==> config.mk <==
export PLATFORM = ihp-sg13g2
export DESIGN_NAME = nes_controller_responder_flat
export DESIGN_NICKNAME = d
export VERILOG_FILES = /design/src/rtl/nes_controller_responder_if.sv /design/src/rtl/nes_controller_responder.sv /design/src/flat_wrapper.sv
export SDC_FILE = /design/constraint.sdc
export NUM_CORES = 1
export LEC_CHECK = 0
export ABC_AREA = 0
export BUFFER_PORTS_ARGS = -buffer_cell sg13g2_buf_4
export CELL_PAD_IN_SITES_DETAIL_PLACEMENT = 1
export CELL_PAD_IN_SITES_GLOBAL_PLACEMENT = 1
export CORE_UTILIZATION = 44
export DETAILED_ROUTE_END_ITERATION = 12
export PLACE_DENSITY = 0.9
export SYNTH_ARGS = -nofsm -noshare
export SYNTH_HDL_FRONTEND = slang
export SYNTH_SLANG_ARGS = --single-unit
==> constraint.sdc <==
create_clock -name clk -period 1.2 [get_ports clk]
set_clock_uncertainty 0.1 [all_clocks]
set_input_delay 0.12 -clock clk [delete_from_list [all_inputs] [get_ports clk]]
set_output_delay 0.12 -clock clk [all_outputs]
set_load 0.01 [all_outputs]
==> src/rtl/nes_controller_responder_if.sv <==
// Pin-level bundle between an NES pad host (latch/clk/buttons driver) and the
// pad responder. Optional build macro: NES_TURBO_EN adds turbo_mask.
interface nes_controller_responder_if #(
    parameter int DATA_BITS = 8
);
    localparam int IDX_W = $clog2(DATA_BITS + 1);

    logic [DATA_BITS-1:0] buttons_in;
`ifdef NES_TURBO_EN
    logic [DATA_BITS-1:0] turbo_mask;
`endif
    logic                 nes_latch;
    logic                 nes_clk;
    logic                 nes_data;
    logic                 busy;
    logic                 frame_done;
    logic [IDX_W-1:0]     bit_index;

`ifdef NES_TURBO_EN
    modport master (
        output buttons_in, turbo_mask, nes_latch, nes_clk,
        input  nes_data, busy, frame_done, bit_index
    );
    modport slave (
        input  buttons_in, turbo_mask, nes_latch, nes_clk,
        output nes_data, busy, frame_done, bit_index
    );
`else
    modport master (
        output buttons_in, nes_latch, nes_clk,
        input  nes_data, busy, frame_done, bit_index
    );
    modport slave (
        input  buttons_in, nes_latch, nes_clk,
        output nes_data, busy, frame_done, bit_index
    );
`endif
endinterface

==> src/rtl/nes_controller_responder.sv <==
// NES pad emulator: behaves like the pad's 4021 parallel-in/serial-out
// register. Latch and clock pins are asynchronous and synchronised here;
// every output is registered. DATA_BITS must be at least 2.
// Optional build macro: NES_TURBO_EN (turbo_mask with alternating frame phase).
module nes_controller_responder #(
    parameter int   DATA_BITS   = 8,
    parameter int   SYNC_STAGES = 2,
    parameter logic FILL_VALUE  = 1'b1
) (
    input  logic                         clk,
    input  logic                         rst_n,
    nes_controller_responder_if.slave    pad
);
    localparam int IDX_W = $clog2(DATA_BITS + 1);

    typedef enum logic [1:0] {
        ST_IDLE  = 2'd0,
        ST_LOAD  = 2'd1,
        ST_SHIFT = 2'd2,
        ST_DONE  = 2'd3
    } state_e;

    state_e state_q, state_d;

    // One extra flop beyond the synchroniser holds the previous level for edge detection.
    logic [SYNC_STAGES:0] latch_sync_q, latch_sync_d;
    logic [SYNC_STAGES:0] clk_sync_q, clk_sync_d;

    logic                 latch_s;
    logic                 latch_fall_s;
    logic                 clk_rise_s;
    logic                 last_bit_s;
    logic [DATA_BITS-1:0] load_val_s;

    logic [DATA_BITS-1:0] shreg_q, shreg_d;
    logic                 nes_data_q, nes_data_d;
    logic                 busy_q, busy_d;
    logic                 frame_done_q, frame_done_d;
    logic [IDX_W-1:0]     bit_index_q, bit_index_d;

    assign latch_s      = latch_sync_q[SYNC_STAGES-1];
    assign latch_fall_s = latch_sync_q[SYNC_STAGES] & ~latch_sync_q[SYNC_STAGES-1];
    assign clk_rise_s   = clk_sync_q[SYNC_STAGES-1] & ~clk_sync_q[SYNC_STAGES];
    assign last_bit_s   = (bit_index_q == IDX_W'(DATA_BITS - 1));

    // Shift the raw pins into their synchroniser chains.
    always_comb begin
        latch_sync_d = {latch_sync_q[SYNC_STAGES-1:0], pad.nes_latch};
        clk_sync_d   = {clk_sync_q[SYNC_STAGES-1:0], pad.nes_clk};
    end

`ifdef NES_TURBO_EN
    logic phase_q, phase_d;

    // Turbo phase flips once per completed latch pulse.
    always_comb begin
        if (latch_fall_s) begin
            phase_d = ~phase_q;
        end else begin
            phase_d = phase_q;
        end
    end

    // Turbo phase register.
    always_ff @(posedge clk or negedge rst_n) begin
        if (!rst_n) begin
            phase_q <= 1'b0;
        end else begin
            phase_q <= phase_d;
        end
    end

    // Turbo buttons read as released on even phases.
    assign load_val_s = pad.buttons_in & ~(pad.turbo_mask & {DATA_BITS{~phase_q}});
`else
    assign load_val_s = pad.buttons_in;
`endif

    // State register and synchroniser flops.
    always_ff @(posedge clk or negedge rst_n) begin
        if (!rst_n) begin
            state_q      <= ST_IDLE;
            latch_sync_q <= '0;
            clk_sync_q   <= '0;
        end else begin
            state_q      <= state_d;
            latch_sync_q <= latch_sync_d;
            clk_sync_q   <= clk_sync_d;
        end
    end

    // Next-state logic: a high latch always wins over a clock edge.
    always_comb begin
        state_d = state_q;
        case (state_q)
            ST_IDLE: begin
                if (latch_s) state_d = ST_LOAD;
                else         state_d = ST_IDLE;
            end
            ST_LOAD: begin
                if (latch_fall_s) state_d = ST_SHIFT;
                else              state_d = ST_LOAD;
            end
            ST_SHIFT: begin
                if (latch_s)                        state_d = ST_LOAD;
                else if (clk_rise_s && last_bit_s)  state_d = ST_DONE;
                else                                state_d = ST_SHIFT;
            end
            ST_DONE: begin
                if (latch_s) state_d = ST_LOAD;
                else         state_d = ST_DONE;
            end
            default: state_d = ST_IDLE;
        endcase
    end

    // Datapath and output values; loading follows state_d so the pin latency stays minimal.
    always_comb begin
        shreg_d     = shreg_q;
        bit_index_d = bit_index_q;
        if (state_d == ST_LOAD) begin
            shreg_d     = ~load_val_s;
            bit_index_d = '0;
        end else if ((state_q == ST_SHIFT) && clk_rise_s) begin
            shreg_d     = {FILL_VALUE, shreg_q[DATA_BITS-1:1]};
            bit_index_d = bit_index_q + IDX_W'(1);
        end else begin
            shreg_d     = shreg_q;
            bit_index_d = bit_index_q;
        end

        if ((state_d == ST_LOAD) || (state_d == ST_SHIFT)) begin
            nes_data_d = shreg_d[0];
        end else begin
            nes_data_d = FILL_VALUE;
        end

        busy_d       = (state_d == ST_SHIFT);
        frame_done_d = (state_q == ST_SHIFT) && (state_d == ST_DONE);
    end

    // Shift register and registered outputs.
    always_ff @(posedge clk or negedge rst_n) begin
        if (!rst_n) begin
            shreg_q      <= '1;
            nes_data_q   <= 1'b1;
            busy_q       <= 1'b0;
            frame_done_q <= 1'b0;
            bit_index_q  <= '0;
        end else begin
            shreg_q      <= shreg_d;
            nes_data_q   <= nes_data_d;
            busy_q       <= busy_d;
            frame_done_q <= frame_done_d;
            bit_index_q  <= bit_index_d;
        end
    end

    assign pad.nes_data   = nes_data_q;
    assign pad.busy       = busy_q;
    assign pad.frame_done = frame_done_q;
    assign pad.bit_index  = bit_index_q;

endmodule
==> src/flat_wrapper.sv <==
// flat-port wrapper written by rule: the top's interface ports become plain ports
module nes_controller_responder_flat 
#(
    parameter int   DATA_BITS   = 8,
    parameter int   SYNC_STAGES = 2,
    parameter logic FILL_VALUE  = 1'b1
)
  (clk, rst_n, pad_buttons_in, pad_nes_latch, pad_nes_clk, pad_nes_data, pad_busy, pad_frame_done, pad_bit_index);
  nes_controller_responder_if #(.DATA_BITS(DATA_BITS)) pad_i ();
  input  logic clk;
  input  logic rst_n;
  input wire logic [$bits(pad_i.buttons_in)-1:0] pad_buttons_in;
  input wire logic [$bits(pad_i.nes_latch)-1:0] pad_nes_latch;
  input wire logic [$bits(pad_i.nes_clk)-1:0] pad_nes_clk;
  output wire logic [$bits(pad_i.nes_data)-1:0] pad_nes_data;
  output wire logic [$bits(pad_i.busy)-1:0] pad_busy;
  output wire logic [$bits(pad_i.frame_done)-1:0] pad_frame_done;
  output wire logic [$bits(pad_i.bit_index)-1:0] pad_bit_index;
  assign pad_i.buttons_in = pad_buttons_in;
  assign pad_i.nes_latch = pad_nes_latch;
  assign pad_i.nes_clk = pad_nes_clk;
  assign pad_nes_data = pad_i.nes_data;
  assign pad_busy = pad_i.busy;
  assign pad_frame_done = pad_i.frame_done;
  assign pad_bit_index = pad_i.bit_index;
  nes_controller_responder #(.DATA_BITS(DATA_BITS), .SYNC_STAGES(SYNC_STAGES), .FILL_VALUE(FILL_VALUE)) u_core (.clk(clk), .rst_n(rst_n), .pad(pad_i));
endmodule
==> results of run 1 <==
-- per-layer routing --
layer	wire length (µm)	share of wire	vias up	GRT usage
Metal1	-	-	366	-
Metal2	1550	0.53	298	0.117
Metal3	1330	0.45	13	0.0774
Metal4	73	0.025	0	0.00156
Metal5	0	0	-	0
-- critical path, cell delays in order (launching register included) --
cell      delay [ps]
dfrbpq_1         230
nand3b_1         140
buf_2            120
nor2_2            70
buf_8             90
mux2_1           160
mux2_1           110
-- how the worst max path moves through the flow --
stage                                    endpoint                        start  slack [ps]  depth (start not counted)
floorplan           u_core.shreg_q[6]$_DFFE_PN1P_  u_core.state_q[1]$_DFF_PN0_         180                          5
global placement    u_core.shreg_q[3]$_DFFE_PN1P_  u_core.state_q[1]$_DFF_PN0_         140                          4
detailed placement  u_core.shreg_q[3]$_DFFE_PN1P_  u_core.state_q[1]$_DFF_PN0_          90                          4
CTS                 u_core.shreg_q[3]$_DFFE_PN1P_  u_core.state_q[1]$_DFF_PN0_          60                          4
global route        u_core.shreg_q[3]$_DFFE_PN1P_  u_core.state_q[1]$_DFF_PN0_         -10                          6
finish              u_core.shreg_q[3]$_DFFE_PN1P_  u_core.state_q[1]$_DFF_PN0_          60                          6
-- timing repair --
item,in CTS,in global routing
endpoints found under the setup margin,0,7
setup buffers,0,3
hold buffers,5,6
endpoints found under the hold margin,6,6
-- layout make-up --
| type | instances | share of cell area |
|---|---|---|
| flip-flops and latches | 23 | 0.491 |
| repair buffers | 37 | 0.225 |
| clock buffers | 5 | 0.0197 |
| multi-input cells | 46 | 0.246 |
| clock inverters | 1 | 0.00237 |
| inverters | 7 | 0.0166 |
-- state kept, by name, indices dropped and copies added, names as in the netlist --
| signal | cells |
|---|---|
| u_core.clk_sync_q | 3 |
| u_core.latch_sync_q | 3 |
| u_core.pad.bit_index | 4 |
| u_core.pad.busy | 1 |
| u_core.pad.frame_done | 1 |
| u_core.pad.nes_data | 1 |
| u_core.shreg_q | 8 |
| u_core.state_q | 2 |
-- power by group through the flow --
stage	sequential (mW)	clock, mW	combinational (mW)
after floorplan	1.10	0	0.0632
after global placement	1.11	0	0.104
after detailed placement	1.11	0	0.108
after CTS	1.09	0.245	0.118
after global routing	1.09	0.275	0.146
final	1.09	0.236	0.132
-- kinds of logic (layout without fill, tap and decap cells) --
family | count (synthesis) | after routing
buffers and inverters | 9 | 50
flip-flops | 23 | 23
AO/OA/AOI/OAI | 8 | 8
XOR/XNOR | 4 | 4
AND/OR/NAND/NOR | 22 | 22
multiplexers | 12 | 12
-- layout by cell type, fill, tap and decap left out --
master	synthesis	final
or2_2	1	1
xnor2_1	4	4
or3_1	1	1
dlygate4sd3_1	0	11
or4_1	1	1
nor2_2	1	1
nand2b_1	1	1
nand3b_1	2	2
o21ai_1	3	3
a21oi_1	3	3
dfrbpq_1	23	23
buf_8	0	1
nor4_1	2	2
buf_1	0	6
nor2_1	6	6
a21o_1	1	1
buf_4	2	18
nor3_1	3	3
mux2_1	12	12
inv_1	7	8
buf_2	0	6
nand2_1	3	3
nand3_1	1	1
a21oi_2	1	1
-- stage by stage --
| step | utilization | power (mW) | hold slack [ps] | std cells | area, µm² |
|---|---|---|---|---|---|
| floorplan | - | 1.16 | 52.2 | 78 | 1760 |
| global placement | 0.533 | 1.21 | 84.1 | 99 | 2030 |
| detailed placement | 0.533 | 1.22 | 87.8 | 99 | 2030 |
| CTS | 0.568 | 1.46 | 1.77 | 110 | 2160 |
| global route | 0.604 | 1.52 | 109 | 119 | 2300 |
| finish | 0.604 | 1.46 | 103 | 119 | 2300 |
-- cells in the mapped netlist (all sizes together), types with 2 or more instances --
cell | n | area share
nand2 | 3 | 0.012
nor4 | 2 | 0.012
nor3 | 3 | 0.015
nand3b | 2 | 0.014
inv | 7 | 0.022
o21ai | 3 | 0.015
buf | 2 | 0.017
nor2 | 7 | 0.031
dfrbpq | 23 | 0.64
mux2 | 12 | 0.12
xnor2 | 4 | 0.033
a21oi | 4 | 0.024
==> out/results.ini, run 1 <==
[run_status]
status = finished, final reports clean

[cts]
path_clk_slew_ps = 60
ctsResizeCount = 0
cts_root_buf = buf_2
cts_buffers = 5
cts_max_path_buffers = 2
cts_tree = done
clk_latency_ps = 200
h-tree-depth = 2
clock-sinks = 23

[pwr]
p_clk_frac = 0.161
intPower_mw = 1.24
p_leak_nw = 101
sw_frac_of_total = 0.150
seqPwrFrac = 0.748
p_sw_uw = 219
power_density_nw_per_um2 = 636
peakVddDrop_uv = 2480
power_frac_comb = 0.091

[placed_design]
numPortBuffers = 18
dp_hpwl_um = 2220
gp_congestion = 0.515
pre_cts_ws_ps = 87.1

[worst_setup_path]
reg2reg_from = u_core.state_q[1]$_DFF_PN0_
worstPathMaxFanout = 6
worstSetupPathType = flip-flop to flip-flop
r2r_end = u_core.shreg_q[3]$_DFFE_PN1P_
critPathArrivalTime_ps = 1130
r2r_slack_ps = 60
cp.required_ps = 1190
end_kind = flip-flop
rr_worst_depth = 6
crit_path_start_kind = flip-flop

[route]
drc = 0
drt_first_pass_iters = 4
drt_wl_total_um = 2950
wire_per_inst_um = 24.8
drt_iter0_markers = 40
vias = 677
routed_via_density = 5.69
postRouteAntennaNets = 0

[finish]
seqCellArea_um2 = 1130
nets = 132
area_growth_pct = 30.7
diodes = 0
fill_cells = 219
multi_input_area_um2 = 564
drive_gt1_frac = 0.235

[global_routing]
grt_use_total = 0.0478
grt_pass1_vias = 716
antenna_found_initial = 0
grt_overflow = 0
grt_max_degree = 9
grt_pass1_wl_um = 4690

[die]
ios = 19
chipHeight_um = 98.2
coreArea_um2 = 3800
row_count = 16
taps = 0
dieArea_um2 = 9650
die_w_um = 98.2
start_util = 0.462

[sta]
timing.final.ws_setup_ps = 62.6
drv_fanout = 0
slew_headroom = 0.903
fmax_ghz = 0.879
slew_viol_final = 0
post-route-period-util = 0.948
setup_viol = 0
final.min_clock_period_ps = 1140
final_hold_viol_count = 0
tightestPinTransition_ps = 242
tns_ps = 0

[logic_synthesis]
ys_ff_latch = 23
yosys_most_used_dff = dfrbpq_1
ys_seq_area_frac = 0.641
synth-xor-area-share = 0.0330
syn_area_um2 = 1760
syn_inst = 78
synth-simple-area-share = 0.118
syn_avg_cell_area_um2 = 22.5
synth_nets = 90
synth_mux_area_frac = 0.124
synth_comb_area_leader = multiplexers
yosysWarnings = 1
synth.distinct_cells = 20
synth_compound_area_frac = 0.0464

[min_path]
holdPathEnd = u_core.latch_sync_q[1]$_DFF_PN0_
min_path_cells = 0
hp-start = u_core.latch_sync_q[0]$_DFF_PN0_
worstHoldPathType = flip-flop to flip-flop

[run]
cap_violations = 0

Power figures use the tool's default switching activity.
==> run 2, diff against run 1 <==
--- a/config.mk
+++ b/config.mk
@@ -6,12 +6,13 @@
 export NUM_CORES = 1
 export LEC_CHECK = 0
 export ABC_AREA = 0
-export BUFFER_PORTS_ARGS = -buffer_cell sg13g2_buf_4
 export CELL_PAD_IN_SITES_DETAIL_PLACEMENT = 1
 export CELL_PAD_IN_SITES_GLOBAL_PLACEMENT = 1
-export CORE_UTILIZATION = 44
+export CORE_AREA = 18 18 81 84
 export DETAILED_ROUTE_END_ITERATION = 12
-export PLACE_DENSITY = 0.9
+export DIE_AREA = 0 0 99 102
+export DONT_BUFFER_PORTS = 1
+export PLACE_DENSITY = 0.84
 export SYNTH_ARGS = -nofsm -noshare
 export SYNTH_HDL_FRONTEND = slang
 export SYNTH_SLANG_ARGS = --single-unit
==> run 2 against run 1 <==
Critical path depth down 1. Largest power group unchanged. Worst hold slack worse by 4.5 ps. Count of clock-buffer cells in the layout unchanged. First-iteration DRC count down 43%. Die area up 4.7%. Power down 1.9%. Combinational power down 19%. Setup slack better by 17 ps.
==> out/results.ini, run 2 (synthesized netlist as in run 1, its figures left out) <==
[sta]
slew_viol_final = 0  ; unchanged
fmax_ghz = 0.893  ; +1.5%
setup_viol = 0  ; unchanged
final_hold_viol_count = 0  ; unchanged
post-route-period-util = 0.934  ; -0.0141
drv_fanout = 0  ; unchanged
slew_headroom = 0.907  ; +0.00351
tightestPinTransition_ps = 233  ; -8.80 ps
final.min_clock_period_ps = 1120  ; -16.9 ps

[placed_design]
dp_hpwl_um = 1890  ; -15%
place_area_um2 = 1740  ; -14%
numPortBuffers = 0  ; -18
gp_congestion = 0.497  ; -3.5%
placedCellCount = 78  ; -21%

[die]
row_count = 17  ; +1
start_util = 0.438  ; -0.0238
ios = 19  ; unchanged
die_w_um = 99  ; +0.80%
coreArea_um2 = 4010  ; +5.4%
taps = 0  ; unchanged
dieArea_um2 = 10100  ; +4.7%
chipHeight_um = 102  ; +3.9%

[pwr]
p_leak_nw = 127  ; +25%
power_mw = 1.43  ; -1.9%
peakVddDrop_uv = 5970  ; +140%
power_density_nw_per_um2 = 697  ; +9.7%

[worst_setup_path]
critPathCapture = u_core.shreg_q[1]$_DFFE_PN1P_
r2r_end = u_core.shreg_q[1]$_DFFE_PN1P_
critPathArrivalTime_ps = 1110  ; -20 ps
worstSetupPathType = flip-flop to flip-flop
end_kind = flip-flop
crit_path_start_kind = flip-flop
worstPathMaxFanout = 5  ; -1
r2r_slack_ps = 80  ; +20 ps
rr_worst_depth = 5  ; -1
reg2reg_from = u_core.state_q[1]$_DFF_PN0_
worstSetupStartpoint = u_core.state_q[1]$_DFF_PN0_
cp.required_ps = 1190  ; about the same

[global_routing]
grt_overflow = 0  ; unchanged
grt_pass1_wl_um = 4510  ; -3.8%
grt_use_total = 0.0429  ; -0.00491
antenna_found_initial = 0  ; unchanged
grt_max_degree = 24  ; +15
grt_pass1_vias = 687  ; -4.1%

[cts]
cts_root_buf = buf_2
h-tree-depth = 2  ; unchanged
cts_buffers = 5  ; unchanged
path_clk_slew_ps = 70  ; about the same
clock-sinks = 23  ; unchanged
clk_latency_ps = 200  ; about the same
cts_max_path_buffers = 2  ; unchanged
cts_tree = done

[finish]
layout_commonest_cell = dfrbpq_1
stdcell_count = 102  ; -14%
largest_reg_flops = 8  ; unchanged
area_growth_pct = 16.8
layout_common_cells = 23 x dfrbpq_1, 12 x mux2_1, 11 x dlygate4sd3_1, 8 x inv_1, 7 x buf_1
drive_gt1_frac = 0.108  ; -0.127
fin_util = 0.512  ; -0.0918
fin_area_um2 = 2050  ; -11%
diodes = 0  ; unchanged
nets = 115  ; -13%
regMostFlops = u_core.shreg_q
fill_cells = 250  ; +14%

[min_path]
worstHoldPathType = flip-flop to flip-flop

[run]
cap_violations = 0  ; unchanged

[route]
drt_first_pass_iters = 4  ; unchanged
wire_per_inst_um = 27.8  ; +12%
drc = 0  ; unchanged
vias = 603  ; -11%
postRouteAntennaNets = 0  ; unchanged
drt_iter0_markers = 23  ; -43%
routed_via_density = 5.91  ; +3.9%
drt_wl_total_um = 2830  ; -4.0%

[run_status]
status = finished, final reports clean

==> run 2: critical path, stage by stage (launching register included) <==
cell	delay, ps
dfrbpq_1	230
nand3b_1	170
buf_1	110
or2_2	160
mux2_1	140
mux2_1	110
==> run 2: report_power, final <==
group	switching [mW]	internal (mW)
clock	0.150	0.0858
sequential	0.0182	1.07
combinational	0.0453	0.0614
total	0.214	1.22
==> run 2: how the worst min path moves through the flow <==
stage,from,endpoint,depth (start not counted)
5_1_grt,u_core.clk_sync_q[0]$_DFF_PN0_,u_core.clk_sync_q[1]$_DFF_PN0_,0
6_report,u_core.clk_sync_q[0]$_DFF_PN0_,u_core.clk_sync_q[1]$_DFF_PN0_,0
2_1_floorplan,pad_nes_clk,u_core.clk_sync_q[0]$_DFF_PN0_,0
3_5_place_dp,pad_nes_clk,u_core.clk_sync_q[0]$_DFF_PN0_,0
4_1_cts,u_core.clk_sync_q[0]$_DFF_PN0_,u_core.clk_sync_q[1]$_DFF_PN0_,0
3_3_place_gp,pad_nes_clk,u_core.clk_sync_q[0]$_DFF_PN0_,0
==> run 2: per-stage QoR <==
stage	hold WS (ps)	setup slack [ps]	setup TNS (ps)
after detailed placement	52.4	87.9	0
final	98.4	79.6	0
after floorplan	52.2	182	0
after CTS	101	70.6	0
after global placement	52.4	134	0
after global routing	107	-0.180	-0.180
==> run 2: final cells by class <==
| type | instances | area (µm²) | share of cell area |
|---|---|---|---|
| clock buffers | 5 | 45.4 | 0.0221 |
| flip-flops and latches | 23 | 1130 | 0.549 |
| repair buffers | 20 | 263 | 0.128 |
| clock inverters | 1 | 5.44 | 0.00265 |
| inverters | 7 | 38.1 | 0.0186 |
| multi-input cells | 46 | 575 | 0.280 |
==> run 2: what timing repair did <==
action,in CTS,in global routing
hold buffers,11,0
endpoints found under the setup margin,0,7
setup buffers,0,3
endpoints found under the hold margin,34,0
gates resized for setup,0,2
==> run 2: layer usage <==
metal / global-route usage / wire length (µm) / vias up
Metal4: 0 / 22 / 0
Metal5: 0 / 0 / -
Metal2: 0.107 / 1550 / 269
Metal3: 0.0680 / 1270 / 4
Metal1: - / - / 330
